The PDK used here is ASAP7 with modified .lib files: the timing, capacitance and power values were changed, while the .lef, .gds and wire RC files are unchanged. All results below are for the modified .lib, and differ from what the original PDK gives.

## src/rtl/issue_queue.sv

```systemverilog
// issue_queue: compacting out-of-order issue queue with oldest-ready select, writeback wakeup and flush
module issue_queue #(
    parameter int DEPTH  = 8,
    parameter int PREG_W = 6
) (
    input  logic                    clk,
    input  logic                    reset,
    input  logic                    in_valid,
    output logic                    in_ready,
    input  logic                    in_rd_valid,
    input  logic [PREG_W-1:0]       in_rd_idx,
    input  logic                    in_rs1_valid,
    input  logic [PREG_W-1:0]       in_rs1_idx,
    input  logic                    in_rs1_ready,
    input  logic                    in_rs2_valid,
    input  logic [PREG_W-1:0]       in_rs2_idx,
    input  logic                    in_rs2_ready,
    input  logic                    in_is_branch,
    input  logic                    wb_valid,
    input  logic [PREG_W-1:0]       wb_idx,
    input  logic                    br_valid,
    input  logic                    br_hit,
    output logic                    out_valid,
    input  logic                    out_ready,
    output logic                    out_rd_valid,
    output logic [PREG_W-1:0]       out_rd_idx,
    output logic                    out_rs1_valid,
    output logic [PREG_W-1:0]       out_rs1_idx,
    output logic                    out_rs2_valid,
    output logic [PREG_W-1:0]       out_rs2_idx,
    output logic                    out_is_branch,
    output logic [$clog2(DEPTH):0]  count
);
    localparam int AW = $clog2(DEPTH);
    localparam int CW = AW + 1;

    typedef struct packed {
        logic              v;
        logic              rdv;
        logic [PREG_W-1:0] rd;
        logic              s1v;
        logic [PREG_W-1:0] s1;
        logic              r1;
        logic              s2v;
        logic [PREG_W-1:0] s2;
        logic              r2;
        logic              br;
    } entry_t;

    entry_t        q     [DEPTH];
    entry_t        woken [DEPTH];
    entry_t        nq    [DEPTH];
    entry_t        ent_in;
    logic [AW-1:0] sel;
    logic [CW-1:0] wr;
    logic          found, issue, accept, flush;

    assign flush    = br_valid & ~br_hit;
    assign in_ready = count < CW'(DEPTH);
    assign accept   = in_valid & in_ready;
    assign issue    = found & out_ready;
    assign wr       = count - CW'(issue);

    // invalid operands are stored ready; a same-cycle writeback wakes the incoming entry too
    assign ent_in = '{
        v:   1'b1,
        rdv: in_rd_valid,
        rd:  in_rd_idx,
        s1v: in_rs1_valid,
        s1:  in_rs1_idx,
        r1:  ~in_rs1_valid | in_rs1_ready | (wb_valid & (wb_idx == in_rs1_idx)),
        s2v: in_rs2_valid,
        s2:  in_rs2_idx,
        r2:  ~in_rs2_valid | in_rs2_ready | (wb_valid & (wb_idx == in_rs2_idx)),
        br:  in_is_branch
    };

    always_comb begin
        found = 1'b0;
        sel   = '0;
        for (int i = DEPTH - 1; i >= 0; i--)
            if (q[i].v && q[i].r1 && q[i].r2) begin
                found = 1'b1;
                sel   = AW'(i);
            end
    end

    assign out_valid     = found;
    assign out_rd_valid  = found & q[sel].rdv;
    assign out_rd_idx    = found ? q[sel].rd : '0;
    assign out_rs1_valid = found & q[sel].s1v;
    assign out_rs1_idx   = found ? q[sel].s1 : '0;
    assign out_rs2_valid = found & q[sel].s2v;
    assign out_rs2_idx   = found ? q[sel].s2 : '0;
    assign out_is_branch = found & q[sel].br;

    // wakeup, then close the gap left by the issued slot, then append at the new tail
    always_comb begin
        for (int i = 0; i < DEPTH; i++) begin
            woken[i]    = q[i];
            woken[i].r1 = q[i].r1 | (wb_valid & q[i].s1v & (q[i].s1 == wb_idx));
            woken[i].r2 = q[i].r2 | (wb_valid & q[i].s2v & (q[i].s2 == wb_idx));
        end
        nq = woken;
        for (int i = 0; i < DEPTH - 1; i++)
            if (issue && AW'(i) >= sel) nq[i] = woken[i+1];
        if (issue) nq[DEPTH-1] = '0;
        if (accept) nq[wr[AW-1:0]] = ent_in;
    end

    always_ff @(posedge clk or posedge reset) begin
        if (reset) begin
            q     <= '{default: '0};
            count <= '0;
        end else if (flush) begin
            q     <= '{default: '0};
            count <= '0;
        end else begin
            q     <= nq;
            count <= count + CW'(accept) - CW'(issue);
        end
    end
endmodule
```

## config.mk

```make
export PLATFORM = asap7
export DESIGN_NAME = issue_queue
export DESIGN_NICKNAME = d
export VERILOG_FILES = /design/src/rtl/issue_queue.sv
export SDC_FILE = /design/constraint.sdc
export NUM_CORES = 1
export LEC_CHECK = 0
export ABC_AREA = 1
export BUFFER_PORTS_ARGS = -buffer_cell BUFx2_ASAP7_75t_R
export CAP_MARGIN = 5
export CORE_MARGIN = 1
export CORE_UTILIZATION = 60
export CORNER = TC
export CTS_CLUSTER_DIAMETER = 40
export DETAILED_ROUTE_END_ITERATION = 8
export PLACE_DENSITY = 0.79
export SLEW_MARGIN = 20
export SYNTH_ARGS = -nofsm -noshare
export SYNTH_HDL_FRONTEND = slang
export SYNTH_SLANG_ARGS = --single-unit
export TC_NLDM_LIB_FILES = /design/modified/asap7sc7p5t_AO_RVT_TT_nldm_211120.lib /design/modified/asap7sc7p5t_INVBUF_RVT_TT_nldm_220122.lib /design/modified/asap7sc7p5t_OA_RVT_TT_nldm_211120.lib /design/modified/asap7sc7p5t_SIMPLE_RVT_TT_nldm_211120.lib /design/modified/asap7sc7p5t_SEQ_RVT_TT_nldm_220123.lib
```

## constraint.sdc

```tcl
# times in ps, capacitances in fF
create_clock -name clk -period 978 [get_ports clk]
set_input_delay 146.7 -clock clk [delete_from_list [all_inputs] [get_ports clk]]
set_output_delay 146.7 -clock clk [all_outputs]
set_load 0.5 [all_outputs]
```

## asap7_excerpts/config.mk

```make
# Excerpt of asap7/config.mk
# The design's config.mk overrides what is set with ?=.
export DONT_USE_CELLS          = *x1p*_ASAP7* *xp*_ASAP7*
export DONT_USE_CELLS          += SDF* ICG*
export IO_PLACER_H             ?= M4
export IO_PLACER_V             ?= M5
export MIN_ROUTING_LAYER       ?= M2
export MIN_CLK_ROUTING_LAYER   ?= M4
export MAX_ROUTING_LAYER       ?= M7
```

## asap7_excerpts/tech.lef

```lef
# Excerpt of asap7/lef/asap7_tech_1x_201209.lef
LAYER M2
  TYPE ROUTING ;
  DIRECTION HORIZONTAL ;
  WIDTH 0.018 ;
  PITCH 0.045 0.036 ;
END M2
LAYER M3
  TYPE ROUTING ;
  DIRECTION VERTICAL ;
  PITCH 0.036 ;
  WIDTH 0.018 ;
END M3
LAYER M4
  TYPE ROUTING ;
  DIRECTION HORIZONTAL ;
  PITCH 0.048 ;
  WIDTH 0.024 ;
END M4
LAYER M5
  TYPE ROUTING ;
  DIRECTION VERTICAL ;
  PITCH 0.048 ;
  WIDTH 0.024 ;
END M5
LAYER M6
  TYPE ROUTING ;
  DIRECTION HORIZONTAL ;
  PITCH 0.064 ;
  WIDTH 0.032 ;
END M6
LAYER M7
  TYPE ROUTING ;
  DIRECTION VERTICAL ;
  PITCH 0.064 ;
  WIDTH 0.032 ;
  TYPE ROUTING ;
  DIRECTION VERTICAL ;
END M7
# Excerpt of asap7/lef/asap7sc7p5t_28_R_1x_220121a.lef
SITE asap7sc7p5t
  CLASS CORE ;
  SIZE 0.054 BY 0.270 ;
END asap7sc7p5t
```

## asap7_excerpts/setRC.tcl

```tcl
# Excerpt of asap7/setRC.tcl
# kohm/um and fF/um, for estimates until the routed wires are extracted.
set_layer_rc -layer M2 -resistance 4.62311E-02 -capacitance 1.84542E-01
set_layer_rc -layer M3 -resistance 3.63251E-02 -capacitance 1.53955E-01
set_layer_rc -layer M4 -resistance 2.03083E-02 -capacitance 1.89434E-01
set_layer_rc -layer M5 -resistance 1.93005E-02 -capacitance 1.71593E-01
set_layer_rc -layer M6 -resistance 1.18619E-02 -capacitance 1.76146E-01
set_layer_rc -layer M7 -resistance 1.25311E-02 -capacitance 1.47030E-01
set_wire_rc -signal -resistance 3.23151E-02 -capacitance 1.73323E-01
set_wire_rc -clock -resistance 5.13971E-02 -capacitance 1.44549E-01
```

## asap7_excerpts/modified/cells.lib

```liberty
/* Modified .lib (not the original ASAP7 values) */
/* Excerpt of the modified library that the flow read. Cells: for some kinds of gate, the type with
   the most total area after synthesis (run 1). Some cells of the worst setup path after synthesis
   (run 1) are included. Some of that path's arcs have their delay table, with only the index points
   near the path's slews and loads. Of an arc's conditions, only those that set its delay on the
   path are kept. Further tables are examples, with their first few index points only. Units and
   nominal conditions, the same in each file, are given once. Everything else is left out. */
/* /design/modified/asap7sc7p5t_AO_RVT_TT_nldm_211120.lib (modified) */
library (asap7sc7p5t_AO_RVT_TT_nldm_211120) {
  delay_model : table_lookup;
  capacitive_load_unit (1,ff);
  leakage_power_unit : "1pW";
  time_unit : "1ps";
  voltage_unit : "1V";
  nom_voltage : 0.7;
  lu_table_template (delay_template_7x7_x1) {
    variable_1 : input_net_transition;
    variable_2 : total_output_net_capacitance;
  }
  power_lut_template (power_template_7x7_x1) {
    variable_1 : input_transition_time;
    variable_2 : total_output_net_capacitance;
  }
  cell (AOI21x1_ASAP7_75t_R) {
    area : 0.11664;
    leakage_power () {
      value : 50.7836;
    }
    pin (Y) {
      direction : output;
      function : "(!A1 * !B) + (!A2 * !B)";
      timing () {
        related_pin : "B";
        timing_sense : negative_unate;
        timing_type : combinational;
        when : "(A1 * !A2)";
        cell_rise (delay_template_7x7_x1) {
          index_1 ("20, 40, 80");
          index_2 ("0.72, 1.44, 2.88");
          values ( \
            "11.1604, 13.4423, 17.6769", \
            "14.3775, 17.4692, 22.5652", \
            "18.6741, 22.7878, 29.6531" \
          );
        }
      }
      internal_power () {
        related_pin : "B";
        when : "(!A1 * !A2)";
        rise_power (power_template_7x7_x1) {
          index_1 ("5, 10");
          index_2 ("0.36, 0.72, 1.44");
          values ( \
            "0.327218, 0.332309, 0.338522", \
            "0.319806, 0.326139, 0.331868" \
          );
        }
      }
    }
    pin (A1) {
      direction : input;
      capacitance : 1.13477;
    }
    pin (A2) {
      direction : input;
      capacitance : 0.982555;
    }
    pin (B) {
      direction : input;
      capacitance : 1.15706;
    }
  }
}
/* /design/modified/asap7sc7p5t_INVBUF_RVT_TT_nldm_220122.lib (modified) */
library (asap7sc7p5t_INVBUF_RVT_TT_nldm_211120) {
  lu_table_template (delay_template_7x7_x1) {
    variable_1 : input_net_transition;
    variable_2 : total_output_net_capacitance;
  }
  cell (BUFx2_ASAP7_75t_R) {
    area : 0.0729;
    leakage_power () {
      value : 91.4054;
    }
    pin (Y) {
      direction : output;
      function : "A";
      timing () {
        related_pin : "A";
        timing_sense : positive_unate;
        timing_type : combinational;
        cell_fall (delay_template_7x7_x1) {
          index_1 ("20, 40");
          index_2 ("5.76, 11.52, 23.04");
          values ( \
            "26.2527, 34.2729, 49.7382", \
            "31.7387, 39.7072, 55.1038" \
          );
        }
      }
    }
    pin (A) {
      direction : input;
      capacitance : 0.566336;
    }
  }
  cell (INVx1_ASAP7_75t_R) {
    area : 0.04374;
    leakage_power () {
      value : 20.9751;
    }
    pin (Y) {
      direction : output;
      function : "!A";
      timing () {
        related_pin : "A";
        timing_sense : negative_unate;
        timing_type : combinational;
        cell_fall (delay_template_7x7_x1) {
          index_1 ("10, 20, 40");
          index_2 ("1.44, 2.88, 5.76, 11.52, 23.04");
          values ( \
            "7.5181, 10.9792, 17.8704, 31.6431, 59.2454", \
            "9.89698, 13.6173, 20.4958, 34.3353, 61.8156", \
            "13.1887, 18.1916, 25.9363, 39.7047, 67.1399" \
          );
        }
      }
    }
    pin (A) {
      direction : input;
      capacitance : 0.638526;
    }
  }
}
/* /design/modified/asap7sc7p5t_OA_RVT_TT_nldm_211120.lib (modified) */
library (asap7sc7p5t_OA_RVT_TT_nldm_211120) {
  lu_table_template (delay_template_7x7_x1) {
    variable_1 : input_net_transition;
    variable_2 : total_output_net_capacitance;
  }
  power_lut_template (power_template_7x7_x1) {
    variable_1 : input_transition_time;
    variable_2 : total_output_net_capacitance;
  }
  cell (OAI21x1_ASAP7_75t_R) {
    area : 0.11664;
    leakage_power () {
      value : 71.4434;
    }
    pin (Y) {
      direction : output;
      function : "(!A1 * !A2) + (!B)";
      timing () {
        related_pin : "B";
        timing_sense : negative_unate;
        timing_type : combinational;
        when : "(!A1 * A2)";
        cell_fall (delay_template_7x7_x1) {
          index_1 ("5, 10, 20");
          index_2 ("0.72, 1.44");
          values ( \
            "7.32242, 9.25146", \
            "8.73571, 10.5754", \
            "11.052, 13.3556" \
          );
        }
      }
      internal_power () {
        related_pin : "B";
        when : "(!A1 * A2)";
        rise_power (power_template_7x7_x1) {
          index_1 ("5, 10, 20");
          index_2 ("0.72, 1.44");
          values ( \
            "0.251612, 0.254314", \
            "0.244283, 0.249177", \
            "0.241098, 0.242528" \
          );
        }
      }
    }
    pin (A1) {
      direction : input;
      capacitance : 1.20139;
    }
    pin (A2) {
      direction : input;
      capacitance : 1.0287;
    }
    pin (B) {
      direction : input;
      capacitance : 1.35075;
    }
  }
}
/* /design/modified/asap7sc7p5t_SIMPLE_RVT_TT_nldm_211120.lib (modified) */
library (asap7sc7p5t_SIMPLE_RVT_TT_nldm_211120) {
  lu_table_template (delay_template_7x7_x1) {
    variable_1 : input_net_transition;
    variable_2 : total_output_net_capacitance;
  }
  cell (AND4x1_ASAP7_75t_R) {
    area : 0.10206;
    leakage_power () {
      value : 49.749;
    }
    pin (Y) {
      direction : output;
      function : "(A * B * C * D)";
      timing () {
        related_pin : "A";
        timing_sense : positive_unate;
        timing_type : combinational;
        cell_rise (delay_template_7x7_x1) {
          index_1 ("5, 10");
          index_2 ("0.72, 1.44");
          values ( \
            "30.3786, 35.1369", \
            "31.6807, 36.4796" \
          );
        }
      }
    }
    pin (A) {
      direction : input;
      capacitance : 0.564889;
    }
    pin (B) {
      direction : input;
      capacitance : 0.524895;
    }
    pin (C) {
      direction : input;
      capacitance : 0.521839;
    }
    pin (D) {
      direction : input;
      capacitance : 0.53939;
    }
  }
  cell (FAx1_ASAP7_75t_R) {
    area : 0.20412;
    leakage_power () {
      value : 150.654;
    }
    pin (CON) {
      direction : output;
      function : "(!A * !B) + (!A * !CI) + (!B * !CI)";
      timing () {
        related_pin : "A";
        timing_sense : negative_unate;
        timing_type : combinational;
        cell_rise (delay_template_7x7_x1) {
          index_1 ("5, 10, 20");
          index_2 ("0.72, 1.44, 2.88");
          values ( \
            "20.9836, 27.1391, 39.3827", \
            "22.7315, 28.9457, 41.1744", \
            "25.8591, 32.0655, 44.3429" \
          );
        }
      }
    }
    pin (SN) {
      direction : output;
      function : "(A * B * !CI) + (A * !B * CI) + (!A * B * CI) + (!A * !B * !CI)";
    }
    pin (A) {
      direction : input;
      capacitance : 2.61255;
    }
    pin (B) {
      direction : input;
      capacitance : 2.8553;
    }
    pin (CI) {
      direction : input;
      capacitance : 2.13708;
    }
  }
  cell (NAND2x1_ASAP7_75t_R) {
    area : 0.08748;
    leakage_power () {
      value : 67.5143;
    }
    pin (Y) {
      direction : output;
      function : "(!A) + (!B)";
      timing () {
        related_pin : "B";
        timing_sense : negative_unate;
        timing_type : combinational;
        cell_fall (delay_template_7x7_x1) {
          index_1 ("10, 20, 40");
          index_2 ("2.88, 5.76");
          values ( \
            "13.4055, 21.1104", \
            "16.5035, 24.1666", \
            "21.5454, 30.4619" \
          );
        }
      }
    }
    pin (A) {
      direction : input;
      capacitance : 0.990183;
    }
    pin (B) {
      direction : input;
      capacitance : 0.990331;
    }
  }
  cell (NOR2x1_ASAP7_75t_R) {
    area : 0.08748;
    leakage_power () {
      value : 36.1076;
    }
    pin (Y) {
      direction : output;
      function : "(!A * !B)";
      timing () {
        related_pin : "A";
        timing_sense : negative_unate;
        timing_type : combinational;
        cell_rise (delay_template_7x7_x1) {
          index_1 ("20, 40");
          index_2 ("0.72, 1.44");
          values ( \
            "9.83828, 12.1885", \
            "12.216, 15.0471" \
          );
        }
      }
    }
    pin (A) {
      direction : input;
      capacitance : 1.3218;
    }
    pin (B) {
      direction : input;
      capacitance : 1.34268;
    }
  }
  cell (OR3x1_ASAP7_75t_R) {
    area : 0.08748;
    leakage_power () {
      value : 65.1991;
    }
    pin (Y) {
      direction : output;
      function : "(A) + (B) + (C)";
      timing () {
        related_pin : "A";
        timing_sense : positive_unate;
        timing_type : combinational;
        cell_rise (delay_template_7x7_x1) {
          index_1 ("5, 10, 20");
          index_2 ("0.72, 1.44, 2.88");
          values ( \
            "10.1116, 12.4374, 16.8573", \
            "11.3851, 13.7065, 18.1334", \
            "13.5701, 15.8971, 20.3289" \
          );
        }
      }
    }
    pin (A) {
      direction : input;
      capacitance : 0.597424;
    }
    pin (B) {
      direction : input;
      capacitance : 0.558593;
    }
    pin (C) {
      direction : input;
      capacitance : 0.558881;
    }
  }
  cell (TIEHIx1_ASAP7_75t_R) {
    area : 0.04374;
    leakage_power () {
      value : 0.640088;
    }
    pin (H) {
      direction : output;
      function : "1";
    }
  }
  cell (XOR2x2_ASAP7_75t_R) {
    area : 0.16038;
    leakage_power () {
      value : 100.504;
    }
    pin (Y) {
      direction : output;
      function : "(A * !B) + (!A * B)";
      timing () {
        related_pin : "A";
        timing_sense : positive_unate;
        timing_type : combinational;
        when : "!B";
        cell_rise (delay_template_7x7_x1) {
          index_1 ("5, 10");
          index_2 ("1.44, 2.88");
          values ( \
            "23.2933, 27.2437", \
            "24.5131, 28.4608" \
          );
        }
      }
    }
    pin (A) {
      direction : input;
      capacitance : 1.3168;
    }
    pin (B) {
      direction : input;
      capacitance : 1.39;
    }
  }
}
/* /design/modified/asap7sc7p5t_SEQ_RVT_TT_nldm_220123.lib (modified) */
library (asap7sc7p5t_SEQ_RVT_TT_nldm_220123) {
  lu_table_template (delay_template_7x7) {
    variable_1 : input_net_transition;
    variable_2 : total_output_net_capacitance;
  }
  power_lut_template (passive_power_template_7x1) {
    variable_1 : input_transition_time;
  }
  cell (DFFASRHQNx1_ASAP7_75t_R) {
    area : 0.37908;
    leakage_power () {
      value : 199.103;
    }
    pin (QN) {
      direction : output;
      function : "IQN";
      timing () {
        related_pin : "CLK";
        timing_sense : non_unate;
        timing_type : rising_edge;
        cell_fall (delay_template_7x7) {
          index_1 ("5, 10");
          index_2 ("1.44, 2.88, 5.76");
          values ( \
            "48.2504, 55.7894, 66.9356", \
            "49.6821, 57.2247, 68.3708" \
          );
        }
      }
    }
    pin (CLK) {
      direction : input;
      capacitance : 0.634172;
      internal_power () {
        when : "(!D * !RESETN * !SETN * !QN)";
        rise_power (passive_power_template_7x1) {
          index_1 ("5, 10");
          values ( \
            "0.349788, 0.345981" \
          );
        }
      }
    }
    pin (D) {
      direction : input;
      capacitance : 0.7695;
    }
    pin (RESETN) {
      direction : input;
      capacitance : 1.01351;
    }
    pin (SETN) {
      direction : input;
      capacitance : 1.47885;
    }
    ff (IQN,IQNN) {
      clear : "!SETN";
      clocked_on : "CLK";
      next_state : "!D";
      preset : "!RESETN";
    }
  }
}
```

# results with the modified .lib
# [Cells and area after synthesis (run 1), for the excerpt's cell types]
[synth_cells_by_type] cell="DFFASRHQNx1" n=204 area_um2=77.332
[synth_cells_by_type] cell="AOI21x1" n=385 area_um2=44.906
[synth_cells_by_type] cell="OAI21x1" n=168 area_um2=19.596
[synth_cells_by_type] cell="NAND2x1" n=186 area_um2=16.271
[synth_cells_by_type] cell="NOR2x1" n=155 area_um2=13.559
[synth_cells_by_type] cell="BUFx2" n=158 area_um2=11.518
[synth_cells_by_type] cell="INVx1" n=243 area_um2=10.629
[synth_cells_by_type] cell="XOR2x2" n=50 area_um2=8.019
[synth_cells_by_type] cell="OR3x1" n=24 area_um2=2.100
[synth_cells_by_type] cell="AND4x1" n=18 area_um2=1.837
[synth_cells_by_type] cell="FAx1" n=1 area_um2=0.204
[synth_cells_by_type] cell="TIEHIx1" n=1 area_um2=0.044
[synth_cells_by_type] cell="types not in the excerpt (27)" n=520 area_um2=58.480
[synth_cells_by_type] cell="all cells" n=2113 area_um2=264.496

# [Cell delays on the worst setup path before layout (run 1)]
# OpenSTA, ideal clock, no wires.
[synth_launch] path_kind="register to output" launch_clk_at_ps=0.0
[synth_path_arcs] cell="DFFASRHQNx1" arc="CLK -> QN" edges="rise -> fall" in_slew_ps=0.0 fanout=3 output_load_fF=3.28 arc_delay_ps=55.9
[synth_path_arcs] cell="NOR2x1" arc="A -> Y" edges="fall -> rise" in_slew_ps=33.8 fanout=1 output_load_fF=0.99 arc_delay_ps=12.5
[synth_path_arcs] cell="NAND2x1" arc="B -> Y" edges="rise -> fall" in_slew_ps=13.0 fanout=3 output_load_fF=3.04 arc_delay_ps=14.8
[synth_path_arcs] cell="NAND2x1" arc="A -> Y" edges="fall -> rise" in_slew_ps=21.0 fanout=2 output_load_fF=3.35 arc_delay_ps=25.0
[synth_path_arcs] cell="INVx1" arc="A -> Y" edges="rise -> fall" in_slew_ps=34.7 fanout=2 output_load_fF=2.47 arc_delay_ps=15.7
[synth_path_arcs] cell="AOI21x1" arc="A1 -> Y" edges="fall -> rise" in_slew_ps=17.9 fanout=1 output_load_fF=0.57 arc_delay_ps=9.0
[synth_path_arcs] cell="BUFx2" arc="A -> Y" edges="rise -> rise" in_slew_ps=13.3 fanout=9 output_load_fF=7.53 arc_delay_ps=27.0
[synth_path_arcs] cell="INVx1" arc="A -> Y" edges="rise -> fall" in_slew_ps=30.0 fanout=8 output_load_fF=6.89 arc_delay_ps=25.9
[synth_path_arcs] cell="BUFx2" arc="A -> Y" edges="fall -> fall" in_slew_ps=37.0 fanout=10 output_load_fF=11.55 arc_delay_ps=38.9
[synth_path_arcs] cell="AOI21x1" arc="B -> Y" edges="fall -> rise" in_slew_ps=35.1 fanout=1 output_load_fF=1.35 arc_delay_ps=16.1
[synth_path_arcs] cell="OAI21x1" arc="B -> Y" edges="rise -> fall" in_slew_ps=18.8 fanout=1 output_load_fF=0.56 arc_delay_ps=10.3
[synth_path_arcs] cell="AO21x1" arc="A1 -> Y" edges="fall -> fall" in_slew_ps=12.3 fanout=1 output_load_fF=0.95 arc_delay_ps=17.2
[synth_path_arcs] cell="NAND2x1" arc="A -> Y" edges="fall -> rise" in_slew_ps=9.0 fanout=1 output_load_fF=0.50 arc_delay_ps=10.1
[synth_path_end] t_arrival_ps=278.2 required_time_ps=831.3 slack_ps=553.1

# results with the modified .lib
==> metrics.md, run 1 <==
| Metric | Value |
|---|---|
| Status | `finished, final reports clean` |
| Maxcap violations | `0` |
| N_diodes | `0` |
| Total GRT Usage | `between 10% and 20%` |
| Slowest-stage cell, CP | `INVx2` |
| Worst Setup End Kind | `primary output` |
| Clock-pin slew on the worst setup and hold paths | `~13 ps` |
| Buffers plus inverters on the worst setup path | `3` |
| Die W | `23.0 microns` |
| Core Rows | `just under 80` |
| Yosys warns | `1` |
| CTS Buf Count | `30` |
| Largest area contributor in the netlist | `DFFASRHQNx1` |
| Cells after synthesis | `roughly 2100` |
| H-tree depth | `1` |
| Unique masters post-synth | `39` |
| Sw Pwr | `0.728 mW` |
| Share of the yosys chip area belonging to registers | `between 20% and 30%` |
| Root Buffer | `BUFx4` |
| Kind of critical path | `reg -> out` |
| Final WS setup | `~180 ps` |
| Reg power frac | `a little over a third` |
| RSZ-0062 raised after global routing | `no` |
| Worst Path Max Fanout | `between 40 and 50` |
| Final Power | `approximately 1.5 mW` |
| Commonest non-fill, non-tap cells in the layout | `AOI21x1, INVx1, DFFASRHQNx1, TIEHIx1, NAND2x1` |
| First-pass GRT wire length | `10.7 mm` |
| Share of cells above drive strength 1 | `between 15 and 20%` |
| Post-CTS Hold Buffers | `0` |
| Internal | `just over 0.8 mW` |
| Die ar. | `529 sq um` |
| Worst skew pair latency | `88 ps` |
| Vias/cell | `8.53` |
| Post-CTS sizing | `0` |
| Worst VDD drop | `5010 uV` |
| HPWL Detailed | `approximately 4.8 mm` |
| Pre-antenna DRT Iters | `4` |
| Die H | `between 20 and 25 microns` |
| Avg Cell Area, Syn | `0.125 sq um` |
| WP data required | `831 ps` |
| Core area | `between 400 and 500 sq um` |
| Final Hold Fails | `0` |
| Pre-CTS WS | `281 ps` |
| # DRC | `0` |
| Final ANT Viol Nets | `0` |
| Clock power frac | `a little over an eighth` |
| Worst Clk Skew | `7.34 ps` |
| WL/cell | `between 2 and 3 microns` |
| CTS tree | `done` |
| Period utilization | `between 80 and 90%` |
| Setup violators final | `0` |
| Number of nets in the layout | `2288` |
| Commonest non-fill, non-tap cell in the layout | `AOI21x1` |
| Via count | `20635` |
| Yosys top cell area share | `29.2%` |
| LEAKAGE | `between 100 and 150 nW` |
| WHS | `roughly 59 ps` |
| Synth Register Bits | `about 200` |
| Comb power frac | `between 50% and 60%` |
| I/O Pins | `65` |
| PortBufs | `64` |
| Crit path DAT | `about 650 ps` |
| Crit path launch type | `flop` |
| Async SR Flop Fraction | `100%` |
| Rel. slew slack | `roughly 18%` |
| Worst-Margin Slew | `about 260 ps` |
| Synthesis-to-layout area growth | `5.57%` |
| Pins Over Slew Limit | `0` |
| Sw frac | `47.2%` |
| Family with the most delay on the worst path | `buffers and inverters` |
| Mapped Area | `between 200 and 300 sq um` |
| Pwr dens | `roughly 5500 nW/um^2` |
| Initial DRC count | `just under 500` |
| Hold WC Path Type | `reg -> reg` |
| GRT overflow | `0` |
| Synth area leaders | `DFFASRHQNx1, AOI21x1, OAI21x1, NAND2x1, AO21x1` |
| Layout Utilization | `around 64%` |
| Min Tclk post-route | `797 ps` |
| GPL Wtd Cong | `between 0.6 and 0.7` |
| Clock buffer depth | `3` |
| CTS Sinks | `slightly above 200` |
| CP cell instances | `NOR2x1, NAND2x1, NAND2x2, AOI21x1, BUFx3, INVx2, AOI21x1, OAI21x1, AO21x1, NAND2x1, BUFx2` |
| Peak Freq | `~1.3 GHz` |
| Final setup TNS | `0 ps` |
| Largest net degree at the start of global routing | `between 150 and 200` |
| Vias in the first global route | `between 15000 and 20000` |
| Drt total wl | `roughly 7 mm` |
| Initial Util | `between 60 and 70%` |
| Synth Flop Type | `DFFASRHQNx1` |
| # Post-CTS Setup Buffers | `0` |
| CP max stage delay | `~110 ps` |
-- per-layer routing --
metal  track usage [%]  wire, microns
M7                   0              0
M6               0.480             23
M5                3.56            242
M4                5.30           1280
M3                31.8           3440
M2                38.2           2190
-- sequential cells by signal, summed over array words and instances (netlist names) --
name / cells
q: 200
count: 4
-- logic make-up (layout without fill, tap and decap cells) --
| logic type | count (synthesis) | count (layout) | share of synthesized area [%] |
|---|---|---|---|
| buffers and inverters | 445 | 393 | 9.89 |
| AOI/OAI and AO/OA | 893 | 893 | 37.5 |
| xor gates and xnor gates | 58 | 58 | 3.52 |
| and+or+nand+nor | 511 | 511 | 19.8 |
| DFF | 204 | 204 | 29.2 |
| adders and majority gates | 1 | 1 | 0.0772 |
| other | 1 | 204 | 0.0165 |
-- layout make-up --
| type | count | area (sq um) |
|---|---|---|
| Sequential cell | 204 | 77.3 |
| Inverter | 247 | 10.9 |
| Tie cell | 204 | 8.92 |
| Tap cell | 154 | 4.49 |
| Timing Repair Buffer | 100 | 9.86 |
| Multi-Input combinational cell | 1463 | 161 |
| Clock buffer | 39 | 6.37 |
| Fill cell | 2331 | 156 |
| Clock inverter | 7 | 0.335 |
-- synthesized netlist by cell type (2+ instances only) --
cell           n
BUFx3         30
NOR3x1         5
AOI22x1       34
NAND3x1       80
AO221x1        3
NAND2x2        6
OR3x1         24
AND3x1         6
XOR2x2        50
AOI211x1       6
OR4x1          3
AOI21x1      385
OA211x2        2
BUFx4          2
AO22x1        10
INVx1        243
NOR2x2         4
NAND2x1      186
AND4x1        18
AO21x1       178
INVx2          4
NOR2x1       155
BUFx5          2
DFFASRHQNx1  204
OA21x2       105
BUFx4f         5
OR5x1          3
XNOR2x2        8
AND2x2         5
OR2x2         14
OAI21x1      168
BUFx2        158
-- power by group through the flow --
stage	Combinational, mW	Sequential (mW)	Clock (mW)
finish	0.780	0.551	0.211
global route	0.809	0.555	0.219
CTS	0.770	0.548	0.209
detailed placement	0.768	0.553	0
global placement	0.758	0.552	0
floorplan	0.708	0.528	0
-- through the flow --
step / std cells / instance area, sq um
3_3_place_gp: 2363 / 270
4_1_cts: 2412 / 277
5_1_grt: 2418 / 279
3_5_place_dp: 2366 / 271
6_report: 2418 / 279
2_1_floorplan: 2316 / 273
-- final timing paths --
kind                                   from                to  slack (ps)  cells past startpoint
min reg2reg                q[199]$_DFF_PP0_  q[199]$_DFF_PP0_          59                      2
max in group asynchronous             reset  q[198]$_DFF_PP0_         695                      3
min in group asynchronous             reset  q[168]$_DFF_PP0_          83                      2
max reg2reg                q[176]$_DFF_PP0_  q[144]$_DFF_PP0_         269                     13
min                        q[199]$_DFF_PP0_  q[199]$_DFF_PP0_          59                      2
max                        q[176]$_DFF_PP0_     out_rs2_valid         181                     11
-- worst register-to-register path: cells and delay by family (launching register included) --
| kind | cells | stage delay [ps] |
|---|---|---|
| simple gates | 9 | 434 |
| buf+inv | 3 | 129 |
| compound gates | 1 | 79 |
| flops | 1 | 58 |
Note: power is estimated with default switching activity, not from simulation.
==> run 2: changes to the inputs <==
Clock period 978 ps to 830 ps, I/O delays scaled along.
# results with the modified .lib
==> run 2 against run 1 <==
  * Final cell count increased by 0.50%
  * Clock-buffer cell count grew 2
  * Utilization increased by 0.46 points
  * Worst hold slack worse by 17 ps
  * First-iteration DRC count is 10% lower
  * Clock skew increased by 0.54 ps
  * Non-clock buffer count is 2 higher
  * Register-to-register slack worse by 51 ps
  * Global-route usage decreased by 0.82 points
  * Sequential power is 17% higher
  * Power is 17% higher
  * Clock power rose by 23%
==> metrics.md, run 2 (synthesized netlist as in run 1, its figures left out) <==
| Metric | Value |
|---|---|
| Worst Clk Skew | `between 7 and 8 ps` |
| Commonest non-fill, non-tap cells in the layout | `AOI21x1, INVx1, DFFASRHQNx1, TIEHIx1, NAND2x1` |
| Post-CTS Hold Buffers | `0` |
| Final ANT Viol Nets | `0` |
| # Post-CTS Setup Buffers | `0` |
| Via count | `between 20000 and 25000` |
| HPWL Detailed | `around 4.5 mm` |
| Vias in the first global route | `between 15000 and 20000` |
| Final Hold Fails | `0` |
| Pins Over Slew Limit | `0` |
| Slowest-stage cell, CP | `DFFASRHQNx1` |
| Root Buffer | `BUFx4` |
| Pre-antenna DRT Iters | `4` |
| Clock buffer depth | `3` |
| Min Tclk post-route | `~680 ps` |
| # DRC | `0` |
| Crit path DAT | `about 550 ps` |
| Initial Util | `just over 60%` |
| First-pass GRT wire length | `around 10 mm` |
| Die W | `23.0 microns` |
| Synthesis-to-layout area growth | `6.33%` |
| Largest net degree at the start of global routing | `149` |
| Maxcap violations | `0` |
| Vias/cell | `~8.4` |
| Die ar. | `between 500 and 600 sq um` |
| Core area | `436 sq um` |
| Worst Path Max Fanout | `between 80 and 90` |
| Total GRT Usage | `15.3%` |
| WL/cell | `~2.8 microns` |
| M4 routed WL | `1.12 mm` |
| WP data required | `706 ps` |
| Worst Setup End Kind | `primary output` |
| Setup violators final | `0` |
| Buffers plus inverters on the worst setup path | `6` |
| WHS | `about 43 ps` |
| Die H | `between 20 and 25 microns` |
| WL M2 | `around 2.1 mm` |
| Final instance area | `approximately 280 sq um` |
| Worst-Margin Slew | `roughly 260 ps` |
| Largest register FFs | `200` |
| WL M3 | `~3.4 mm` |
| Layout Utilization | `approximately 65%` |
| Number of nets in the layout | `2290` |
| CP max stage delay | `around 58 ps` |
| Filler cells | `2296` |
| PortBufs | `64` |
| Drt total wl | `between 6 and 7 mm` |
| Commonest non-fill, non-tap cell in the layout | `AOI21x1` |
| LEAKAGE | `around 120 nW` |
| Top flop regs | `q: 200 flops, count: 4 flops` |
| Final setup TNS | `0 ps` |
| Family with the most delay on the worst path | `buffers and inverters` |
| Share of cells above drive strength 1 | `15.4%` |
| CP cell instances | `NOR2x1, NAND2x1, BUFx3, INVx1, NOR2x1, BUFx10, BUFx24, BUFx24, AOI21x1, OAI21x1, AO21x1, NAND2x1, BUFx2` |
| H-tree depth | `1` |
| Rel. slew slack | `a little under a fifth` |
| Placed cell area | `270 sq um` |
| Post-CTS sizing | `0` |
| Hold WC Path Type | `in -> async` |
| Period utilization | `about four fifths` |
| CTS tree | `done` |
| Peak Freq | `around 1.5 GHz` |
| Biggest register | `q` |
| Initial DRC count | `between 400 and 500` |
| Status | `finished, final reports clean` |
| I/O Pins | `65` |
| CTS Buf Count | `30` |
| Pwr dens | `6420 nW/um^2` |
| GRT overflow | `0` |
| GPL Wtd Cong | `0.606` |
| Worst skew pair latency | `between 80 and 90 ps` |
| Clock-pin slew on the worst setup and hold paths | `about 13 ps` |
| N_diodes | `0` |
| Core Rows | `77` |
| Kind of critical path | `reg -> out` |
| RSZ-0062 raised after global routing | `no` |
| CTS Sinks | `approximately 200` |
| Worst VDD drop | `~2400 uV` |
| Crit path launch type | `flop` |
==> run 2: changes by cell type in the layout (fill, tap and decap cells not counted), moves of 2 or more <==
cell    delta
BUFx24     +5
BUFx6f     -2
BUFx3      +3
INVx1      +7
==> run 2: layout make-up <==
type                    instances  area [sq um]  share of cell area (%)
flip-flops and latches        204          77.3                    27.5
repair buffers                102          11.2                    3.98
tie cells                     204          8.92                    3.17
multi-input cells            1463           161                    57.2
clock inverters                15         0.714                   0.254
inverters                     247          10.9                    3.89
well taps                     154          4.49                    1.60
clock buffers                  41          6.66                    2.37
==> run 2: final timing paths <==
check | end | slack, ps | cells past startpoint | from
min | q[193]$_DFF_PP0_ | 43 | 2 | reset
max reg2reg | q[119]$_DFF_PP0_ | 218 | 13 | q[176]$_DFF_PP0_
max | out_rs1_idx[3] | 151 | 13 | q[176]$_DFF_PP0_
min reg2reg | q[149]$_DFF_PP0_ | 59 | 2 | q[124]$_DFF_PP0_
min in group clk | q[149]$_DFF_PP0_ | 59 | 2 | q[124]$_DFF_PP0_
max in group asynchronous | count[1]$_DFF_PP0_ | 600 | 5 | reset
==> run 2: through the flow <==
stage	std cells	power [mW]	setup slack [ps]
after floorplan	2316	1.46	132
after global placement	2366	1.52	218
after detailed placement	2366	1.54	207
after CTS	2422	1.79	177
after global routing	2430	1.86	153
final	2430	1.81	151
==> run 2: power breakdown <==
part | internal [mW] | switching, mW
logic | 0.339 | 0.564
clock network | 0.116 | 0.143
registers | 0.511 | 0.133
total | 0.967 | 0.840
==> run 2: layer usage <==
| metal | GRT usage [%] | up-vias |
|---|---|---|
| M7 | 0 | - |
| M6 | 0 | 0 |
| M5 | 3.06 | 2 |
| M4 | 3.65 | 168 |
| M3 | 31.4 | 1815 |
| M2 | 36.7 | 11348 |
| M1 | - | 7106 |
==> run 3: changes to the inputs <==
Settings changed: CORE_UTILIZATION 60 to 57, PLACE_DENSITY 0.79 to 0.78.
Clock period 830 ps to 600 ps, I/O delays scaled along.
# results with the modified .lib
==> run 3 against run 2 <==
  * Final cell count down 0.91%
  * Wire length down 0.47%
  * Sequential power increased by 38%
  * Critical path depth shrank 3
  * Die area increased by 4.8%
  * Global-route usage shrank 0.83 points
  * Worst setup slack got worse by 110 ps
  * Worst hold slack improved by 1.5 ps
  * First-iteration DRC count is 17% lower
  * Clock skew up 0.51 ps
  * Critical path type unchanged
  * Largest power group unchanged
==> metrics.md, run 3 (synthesized netlist as in run 1, its figures left out) <==
| Metric | Value |
|---|---|
| Layout Utilization | `between 60% and 70%` |
| PortBufs | `64` |
| LEAKAGE | `116 nW` |
| Setup violators final | `0` |
| Min Tclk post-route | `555 ps` |
| Period utilization | `roughly 92%` |
| Final ANT Viol Nets | `0` |
| Initial Util | `between 50% and 60%` |
| Commonest non-fill, non-tap cells in the layout | `AOI21x1, INVx1, DFFASRHQNx1, TIEHIx1, NAND2x1` |
| Via count | `between 20000 and 25000` |
| Vias in the first global route | `17884` |
| Total GRT Usage | `between 10% and 20%` |
| Vias/cell | `between 8 and 9` |
| Pins Over Slew Limit | `0` |
| Worst Path Max Fanout | `65` |
| Number of nets in the layout | `2281` |
| Pwr dens | `a little under 9000 nW/um^2` |
| WL/cell | `between 2 and 3 microns` |
| # DRC | `0` |
| Rel. slew slack | `between 20% and 30%` |
| First-pass GRT wire length | `about 10 mm` |
| GPL Wtd Cong | `slightly above 0.6` |
| Worst VDD drop | `between 5000 and 6000 uV` |
| Slowest-stage cell, CP | `DFFASRHQNx1` |
| Final Hold Fails | `0` |
| Post-CTS sizing | `0` |
| Die W | `~24 microns` |
| Hold WC Path Type | `in -> async` |
| Final WS setup | `between 40 and 50 ps` |
| CP cell instances | `NOR2x1, NAND2x1, BUFx3, INVx1, NOR2x1, BUFx10, AOI211x1, OAI21x1, AOI21x1, BUFx2` |
| Status | `finished, final reports clean` |
| Die H | `23.5 microns` |
| I/O Pins | `65` |
| GRT overflow | `0` |
| Core Rows | `~80` |
| CTS Buf Count | `15` |
| Share of cells above drive strength 1 | `approximately 15%` |
| Drt total wl | `between 6 and 7 mm` |
| RSZ-0062 raised after global routing | `no` |
| Crit path launch type | `flop` |
| Clock-pin slew on the worst setup and hold paths | `between 15 and 20 ps` |
| Crit path DAT | `465 ps` |
| Worst Setup End Kind | `primary output` |
| Reg power frac | `between 30 and 40%` |
| Comb power frac | `around 50%` |
| CTS Sinks | `roughly 200` |
| Final setup TNS | `0 ps` |
| Crit-path most repeated cell | `NOR2x1` |
| Buffers plus inverters on the worst setup path | `4` |
| Sw frac | `46.8%` |
| WP data required | `510 ps` |
| Biggest register | `q` |
| Synthesis-to-layout area growth | `5.49%` |
| Clock buffer depth | `3` |
| Root Buffer | `BUFx8` |
| Worst Clk Skew | `approximately 8.4 ps` |
| Maxcap violations | `0` |
| Internal | `around 1.3 mW` |
| # Post-CTS Setup Buffers | `0` |
| CP max stage delay | `between 50 and 60 ps` |
| Family with the most delay on the worst path | `buffers and inverters` |
| Peak Freq | `roughly 1.8 GHz` |
| Worst-Margin Slew | `between 200 and 250 ps` |
| Top flop regs | `q: 200 flops, count: 4 flops` |
| Commonest non-fill, non-tap cell in the layout | `AOI21x1` |
| Largest register FFs | `200` |
| Die ar. | `around 550 sq um` |
| Pre-antenna DRT Iters | `4` |
| Largest net degree at the start of global routing | `approximately 120` |
| Kind of critical path | `reg -> out` |
| Core area | `458 sq um` |
| H-tree depth | `1` |
| Worst skew pair latency | `slightly above 70 ps` |
| Post-CTS Hold Buffers | `0` |
| Pre-CTS WS | `167 ps` |
| Sw Pwr | `about 1.2 mW` |
| CTS tree | `done` |
| Clock power frac | `between 10 and 15%` |
| N_diodes | `0` |
| HPWL Detailed | `roughly 4.6 mm` |
| Initial DRC count | `365` |
==> run 3: cell types whose count changed in the layout (fill, tap and decap cells not counted), moves of 2 or more <==
cell | previous run | this run
BUFx10 | 1 | 4
BUFx24 | 7 | 2
BUFx16f | 1 | 12
BUFx8 | 28 | 3
INVx5 | 0 | 2
INVx1 | 253 | 241
BUFx3 | 22 | 26
BUFx4 | 3 | 0
==> run 3: layout make-up <==
cell class,count,area [sq um]
tie cells,204,8.92
flip-flops and latches,204,77.3
fillers,2469,179
multi-input cells,1463,161
repair buffers,108,10.1
inverters,247,11.0
clock buffers,19,5.25
clock inverters,5,0.889
well taps,158,4.61
==> run 3: stage by stage <==
step | power [mW] | std cells | hold slack, ps | area (sq um)
2_1_floorplan | 2.01 | 2316 | 56.8 | 273
3_3_place_gp | 2.12 | 2383 | 59.4 | 272
3_5_place_dp | 2.13 | 2383 | 62.2 | 272
4_1_cts | 2.46 | 2407 | 43.5 | 279
5_1_grt | 2.55 | 2408 | 46.2 | 279
6_report | 2.48 | 2408 | 44.1 | 279
==> run 3: metal layers <==
| layer | track usage [%] | vias up | wire, microns | share of wire, % |
|---|---|---|---|---|
| M1 | - | 7071 | - | - |
| M2 | 35.8 | 11302 | 2200 | 33 |
| M3 | 29.1 | 1757 | 3290 | 49 |
| M4 | 3.36 | 135 | 1090 | 16 |
| M5 | 2.62 | 2 | 180 | 2.7 |
| M6 | 0 | 0 | 3 | 0.044 |
| M7 | 0 | - | 0 | 0 |
==> run 3: path summary, 6_finish.rpt <==
| path | from | to | slack, ps | depth (start not counted) |
|---|---|---|---|---|
| hold / removal | reset | q[171]$_DFF_PP0_ | 44 | 2 |
| min in group clk | in_rs1_valid | q[141]$_DFF_PP0_ | 53 | 3 |
| setup / recovery | q[176]$_DFF_PP0_ | out_rs2_idx[0] | 45 | 10 |
| hold reg to reg | q[199]$_DFF_PP0_ | q[199]$_DFF_PP0_ | 61 | 2 |
| max in group asynchronous | reset | q[38]$_DFF_PP0_ | 420 | 3 |
| setup reg to reg | q[176]$_DFF_PP0_ | q[48]$_DFF_PP0_ | 121 | 12 |
==> run 3: worst reg2reg max path, stage delays in order (launching register included) <==
cell and delay (ps):
DFFASRHQNx1 58, NOR2x1 13, NAND2x1 14, BUFx3 32
INVx1 24, NOR2x1 48, BUFx10 46, AOI21x1 108
BUFx6f 43, NOR2x1 40, AOI21x1 13, NOR2x1 11
NOR2x1 11
==> run 3: power groups by stage <==
stage / sequential [mW] / combinational [mW] / clock, mW
after global routing: 0.899 / 1.30 / 0.349
after CTS: 0.888 / 1.24 / 0.335
after global placement: 0.894 / 1.22 / 0
after floorplan: 0.859 / 1.15 / 0
after detailed placement: 0.897 / 1.24 / 0
final: 0.891 / 1.25 / 0.337
